`src/rtl/reg_file_pkg.sv`:
```
// Shared definitions for the scoreboarded register file: default widths,
// the hardwired zero index and the flattened-port slicing helper.
package reg_file_pkg;

  localparam int DATA_W_DEF = 32;
  localparam int ADDR_W_DEF = 5;
  localparam int REG_ZERO   = 0;

  // LSB position of port k inside a bus that packs ports of width w side by side
  function automatic int sliceLsb(input int k, input int w);
    return k * w;
  endfunction

endpackage

```
`src/rtl/reg_file_rd_port.sv`:
```
// One combinational read port: the zero-register override, the write-to-read
// bypass, and the ready flag derived from the scoreboard.
module reg_file_rd_port
  import reg_file_pkg::*;
#(
  parameter int DATA_W = DATA_W_DEF,
  parameter int ADDR_W = ADDR_W_DEF
) (
  input  logic [ADDR_W-1:0] i_rn,
  input  logic              i_we,
  input  logic [ADDR_W-1:0] i_wn,
  input  logic [DATA_W-1:0] i_d,
  input  logic [DATA_W-1:0] i_regData,
  input  logic              i_pending,
  output logic [DATA_W-1:0] o_q,
  output logic              o_rdy
);

  logic w_isZero;
  logic w_hit;

  assign w_isZero = (i_rn == ADDR_W'(REG_ZERO));
  assign w_hit    = i_we && (i_wn == i_rn);

  // The zero check must come first so a write aimed at index 0 never leaks through
  always_comb begin
    o_q = i_regData;
    if (w_isZero) begin
      o_q = '0;
    end else if (w_hit) begin
      o_q = i_d;
    end
  end

  assign o_rdy = w_isZero | ~i_pending | w_hit;

endmodule

```
`src/rtl/reg_file_sb.sv`:
```
// Register file with NUM_RD bypassed read ports and a per-register
// pending-write scoreboard used by decode for RAW hazard detection.
module reg_file_sb
  import reg_file_pkg::*;
#(
  parameter int DATA_W = DATA_W_DEF,
  parameter int ADDR_W = ADDR_W_DEF,
  parameter int NUM_RD = 2
) (
  input  logic                     clk,
  input  logic                     rst_n,
  input  logic [NUM_RD*ADDR_W-1:0] rn,
  output logic [NUM_RD*DATA_W-1:0] q,
  output logic [NUM_RD-1:0]        rdy,
  input  logic                     we,
  input  logic [ADDR_W-1:0]        wn,
  input  logic [DATA_W-1:0]        d,
  input  logic                     iss,
  input  logic [ADDR_W-1:0]        iss_rd,
  input  logic                     flush,
  output logic                     pend_any
);

  localparam int DEPTH = 2 ** ADDR_W;

  logic [DATA_W-1:0] r_regs [DEPTH];
  logic [DEPTH-1:0]  r_pending;
  logic              w_wrValid;
  logic              w_issValid;

  assign w_wrValid  = we  && (wn     != ADDR_W'(REG_ZERO));
  assign w_issValid = iss && (iss_rd != ADDR_W'(REG_ZERO));

  always_ff @(posedge clk or negedge rst_n) begin
    if (!rst_n) begin
      for (int i = 0; i < DEPTH; i++) begin
        r_regs[i] <= '0;
      end
    end else if (w_wrValid) begin
      r_regs[wn] <= d;
    end
  end

  // The issue assignment is placed last so a new producer overrides the
  // retiring write's clear when both target the same register
  always_ff @(posedge clk or negedge rst_n) begin
    if (!rst_n) begin
      r_pending <= '0;
    end else if (flush) begin
      r_pending <= '0;
    end else begin
      if (w_wrValid) begin
        r_pending[wn] <= 1'b0;
      end
      if (w_issValid) begin
        r_pending[iss_rd] <= 1'b1;
      end
    end
  end

  assign pend_any = |r_pending;

  for (genvar k = 0; k < NUM_RD; k++) begin : g_rd
    localparam int RN_LSB = sliceLsb(k, ADDR_W);
    localparam int Q_LSB  = sliceLsb(k, DATA_W);

    logic [ADDR_W-1:0] w_rn;
    assign w_rn = rn[RN_LSB +: ADDR_W];

    reg_file_rd_port #(
      .DATA_W(DATA_W),
      .ADDR_W(ADDR_W)
    ) u_rdPort (
      .i_rn      (w_rn),
      .i_we      (we),
      .i_wn      (wn),
      .i_d       (d),
      .i_regData (r_regs[w_rn]),
      .i_pending (r_pending[w_rn]),
      .o_q       (q[Q_LSB +: DATA_W]),
      .o_rdy     (rdy[k])
    );
  end

endmodule
```
`config.mk`:
```
export PLATFORM = asap7
export DESIGN_NAME = reg_file_sb
export DESIGN_NICKNAME = d
export VERILOG_FILES = /design/src/rtl/reg_file_pkg.sv /design/src/rtl/reg_file_rd_port.sv /design/src/rtl/reg_file_sb.sv
export SDC_FILE = /design/constraint.sdc
export NUM_CORES = 2
export LEC_CHECK = 0
export ABC_AREA = 0
export BUFFER_PORTS_ARGS = -buffer_cell BUFx2_ASAP7_75t_R
export CAP_MARGIN = 20
export CORE_MARGIN = 3
export CORE_UTILIZATION = 50
export CORNER = BC
export CTS_CLUSTER_DIAMETER = 20
export DETAILED_ROUTE_END_ITERATION = 6
export PLACE_DENSITY = 0.65
export SLEW_MARGIN = 30
export SYNTH_ARGS = -nofsm -noshare
export SYNTH_HDL_FRONTEND = slang
export SYNTH_HIERARCHICAL = 1
export SYNTH_MINIMUM_KEEP_SIZE = 0
export SYNTH_SLANG_ARGS = --single-unit
```
`constraint.sdc`:
```
# times in ps, capacitances in fF
create_clock -name clk -period 330 [get_ports clk]
set_input_delay 66 -clock clk [delete_from_list [all_inputs] [get_ports clk]]
set_output_delay 66 -clock clk [all_outputs]
set_load 5 [all_outputs]
```
After elaboration in Yosys (flattened, before gate mapping)

Index checks and enable logic that the tools add are counted.

Output and inout bits: 67
Register bits: 1,056
Input bits: 57
Word-level logic and storage cells: 94

Equal/unequal tests: 2
Muxes and demuxes: 25
Bitwise gates (word level): 12
$lt $le $gt $ge: 10
Reductions and logical operators: 12

Operators with widths:

| operator           | number |
|---|---|
| $bwmux 1024        | 1 |
| $mux 32            | 13 |
| $bmux 32 s5        | 2 |
| $demux 32 s5       | 1 |
| $and 32x32->32     | 1 |
| $not 32->32        | 1 |
| $or 32x32->32      | 1 |
| $reduce_or 32->1   | 1 |
| $lt 5x6->1 const B | 4 |
| $ge 6x6->1 const B | 3 |
| $not 5->6          | 3 |
| $bmux 1 s5         | 2 |
| $demux 1 s5        | 2 |
| $eq 5x5->1         | 2 |
| $ge 5x1->1 const B | 2 |
| $logic_not 5->1    | 2 |
| $reduce_bool 5->1  | 2 |
| $logic_and 1x1->1  | 7 |
| $lt 6x1->1 const B | 1 |
| $mux 1             | 4 |
| $or 1x1->1         | 4 |
| $not 1->1          | 2 |

Logic depth before layout (Yosys ltp)

Depth after elaboration: 11
Gate-level depth with buffers: 10
Depth with buffers taken out: 7

Hierarchy

Netlist, hierarchy kept.

Modules (own cells, without submodules):

| module           | seq. area each (sq um) | times used | cells each | area each (sq um) |
|---|---|---|---|---|
| reg_file_sb      | 388.178                | 1          | 7,141      | 950.324 |
| reg_file_rd_port | 0.000                  | 2          | 122        | 13.035 |

Worst setup path after synthesis

Ideal clock, no wire load.

Path kind: input -> output
Start: input port rn[6]
End: output port q[32]
Cell stages on the path: 10
Data required time: 264.0 ps
Path buffers: 3
Data arrival time: 246.8 ps
Setup slack: 17.2 ps
Path through: BUFx3 -> BUFx3 -> BUFx6f -> NAND2x1 -> OA211x2 -> OA21x2 -> OA221x2 -> AO31x2 -> AND2x2 -> AO21x1

Longest elaborated chain between the ends: 6
Elaborated cells between the ends (all ways): 9
Classes of those cells: eq/ne (1); mux (5); bitwise (1); reduce/logical (2)

Ends and longest elaborated chain:

| element                                     | line                   | source |
|---|---|---|
| from (decl)                                 | reg_file_sb.sv:12      | `input logic [NUM_RD*ADDR_W-1:0] rn,` |
| $not 5->6 (not written as such)             | reg_file_sb.sv:78      | `.i_regData (r_regs[w_rn]),` |
| $bmux 32 s5                                 | reg_file_sb.sv:78      |  |
| $mux 32 (not written as such) (2 in series) | reg_file_sb.sv:78      |  |
| $mux 32                                     | reg_file_rd_port.sv:30 | `end else if (w_hit) begin` |
| $mux 32 (*)                                 | reg_file_rd_port.sv:28 | `if (w_isZero) begin` |
| to (decl)                                   | reg_file_sb.sv:13      | `output logic [NUM_RD*DATA_W-1:0] q,` |

Every way passes the cells marked *; elsewhere a longest branch is shown, timed or not. The select of a mux whose other input is x is not followed.

Final worst setup path

Start: input port rn[2]
End: output port q[30]

Same word-level chain as after synthesis.

==> impl_metrics.yaml <==
outcome:
  outcome: "finished with violations"
  violations: "negative setup slack"
global_routing:
  grt_start_max_net_pins: 101
  grt-ovfl-total: 0
  grt_first_pass_wirelength_um: 43100
  grt_pass1_vias: 65600
  grt.total_usage_pct: 13.9
sta:
  max_freq_mhz: 2580
  drv_slew: 0
  fin_crit_ps: 387
  setup_ws_ps: -56.9
  period_share_pct: 117
  worst_clock_skew_ps: 0
  rsz0062_at_grt: "true"
  setup_viol: 66
  tightest_slew_ps: 206
  relSlewSlack_pct: 35.7
  finalSetupTns_ps: -2571
  hold_viol: 0
clock_network:
  clk_latency_ps: 83
  htreeDepth: 2
  cts.sinks: 1024
  cts_tree: "done"
  clk_pin_slew_ps: 15
  clockBufferDepth: 3
  cts_made_buffers: 55
  cts_root_buffer: "BUFx16f"
finish:
  final_area_sq_um: 1130
  n_antenna_cell: 0
  fin_nets: 8792
  fill_cells: 9983
  fin_util_pct: 58.5
  layout_common_cells: "AO21x1, NOR2x1, DFFASRHQNx1, TIEHIx1, NAND2x1"
  finalNonFillerCells: 9187
  drive_gt1_share_pct: 28.5
  mostFrequentLayoutCell: "AO21x1"
  area_delta_synth_final_pct: 15.7
worst_setup_path:
  crit_type: "primary input to output port"
  crit_arrival_ps: 321
  end_kind: "output port"
  cp_max_fo: 31
  cp_data_required_time_ps: 264
  startpoint_type: "primary input"
die:
  rows: 162
  core_sq_um: 1930
  dieArea_sq_um: 2520
  io_pins: 124
  fp.dieW_um: 50.2
  start_util_pct: 50.6
  fp.dieH_um: 50.2
synth:
  synthCells: 7385
  seq_area_frac_synth_pct: 39.8
  synth_area_sq_um: 976
  synth_top_area_share_pct: 39.8
  yosys_most_used_dff: "DFFASRHQNx1"
  synth_fa_ha_area_share_pct: 0
  synth_comb_area_leader: "compound AO/OA/AOI/OAI gates"
  synth-simple-area-share_pct: 22.1
  synth_area_leaders: "DFFASRHQNx1, AO21x1, NOR2x1"
  synth-seq-cells: 1024
  synth_cell_type_count: 36
  synth_xor_area_share_pct: 0.173
  synth_compound_area_share_pct: 29.0
  yosysWarnings: 34
  syn_avg_cell_area_sq_um: 0.132
  netlist.top_cell.by_area: "DFFASRHQNx1"
  async_reset_ff_share_pct: 100
drt:
  vias_per_cell: 8.71
  wl_per_cell_um: 3.42
  routed-via-count: 80100
  firstDrtPassIters: 5
  postRouteWirelength_um: 31400
  antenna_left: 0
  drt_iter0_drc: 2741
  post-route-drc-count: 0
placement:
  placed_cell_area_sq_um: 1050
  portBuffers: 123
  dp_hpwl_um: 20800
  gp_congestion: 0.614
  dp.cells: 8795
power_and_ir_drop:
  power_mw: 16.9
  p_leak_nw: 607
  p_per_area_nw_per_um2: 15000
  ir_worst_vdd_mv: 7.94
job:
  cap_viol_max_count: 0
worst_hold_path:
  hold_class: "primary input to register"
[sequential cells by signal (all words and copies together) (netlist names)]
register / flops
r_regs: 992
r_pending: 32
[cell usage after synthesis, types with 30 or more instances]
master and n:
AO21x1 1259, OA221x2 66, NOR2x1 1255, BUFx6f 33
AO31x2 66, AO221x1 132, DFFASRHQNx1 1024, NAND2x1 731
BUFx2 553, OA22x2 30, AND3x1 108, AO21x2 60
OA21x2 266, OR4x1 132, AND2x2 90, AND4x1 71
INVx1 550, BUFx4f 43, OA211x2 728, BUFx3 127
[cells by family (layout without fill, tap and decap cells)]
logic type / Yosys count / after routing
AOI/OAI and AO/OA: 2608 / 2608
buffers and inverters: 1320 / 1691
DFF: 1024 / 1024
other: 1 / 1024
and+or+nand+nor: 2422 / 2424
xor gates and xnor gates: 10 / 10
[final cells by class]
class / instances / area, sq um / area share (%)
multi-input cells: 5042 / 502 / 44.5
flip-flops and latches: 1024 / 388 / 34.4
repair buffers: 1033 / 128 / 11.3
tie cells: 1024 / 44.8 / 3.97
clock buffers: 79 / 27.5 / 2.43
inverters: 555 / 24.5 / 2.17
well taps: 406 / 11.8 / 1.05
clock inverters: 24 / 2.39 / 0.212
[timing repair]
item | CTS | global route
pin swaps | 188 | 114
resized for setup | 280 | 266
hold endpoints to repair | 15 | 0
endpoints found under the setup margin | 66 | 66
setup buffers | 145 | 82
hold buffers | 8 | 0
cloned | 17 | 45
[power by group]
group / internal (mW) / total (mW) / switching (mW)
Combinational: 3.15 / 5.73 / 2.58
Sequential: 5.71 / 6.86 / 1.15
Clock: 2.53 / 4.33 / 1.79
[worst paths after layout]
kind,start,to,slack [ps],cells past startpoint
worst max-delay path,rn[2],q[30],-57,10
worst min-delay path,d[30],r_regs[894],15,2
min in group asynchronous,rst_n,r_regs[353],23,3
max in group asynchronous,rst_n,r_regs[185],191,4
worst max register to register,r_regs[920],r_regs[920],216,4
worst min register to register,r_pending[0],r_pending[0],41,1
[through the flow]
step / hold WS, ps / setup WS [ps]
floorplan: 38.6 / 17.3
global placement: 41.0 / -52.4
detailed placement: 40.7 / -52.2
CTS: 0.502 / -43.5
global route: 7.51 / -57.2
finish: 15.5 / -56.9
[worst max-delay path, stage by stage]
cell and delay, ps:
BUFx6f 11, INVx4 13, BUFx6f 19, OA211x2 57
OA21x2 17, OR4x1 27, AO31x2 16, AND2x2 14
AO21x2 19, BUFx6f 15
[layer usage]
metal,GRT usage [%],wire length (um),part of all wire (%)
M7,0.0522,2,0.0064
M6,0.0121,14,0.045
M5,2.39,865,2.8
M4,4.24,5240,17
M3,28.6,15200,49
M2,32.4,10000,32
Power figures use the tool's default switching activity.
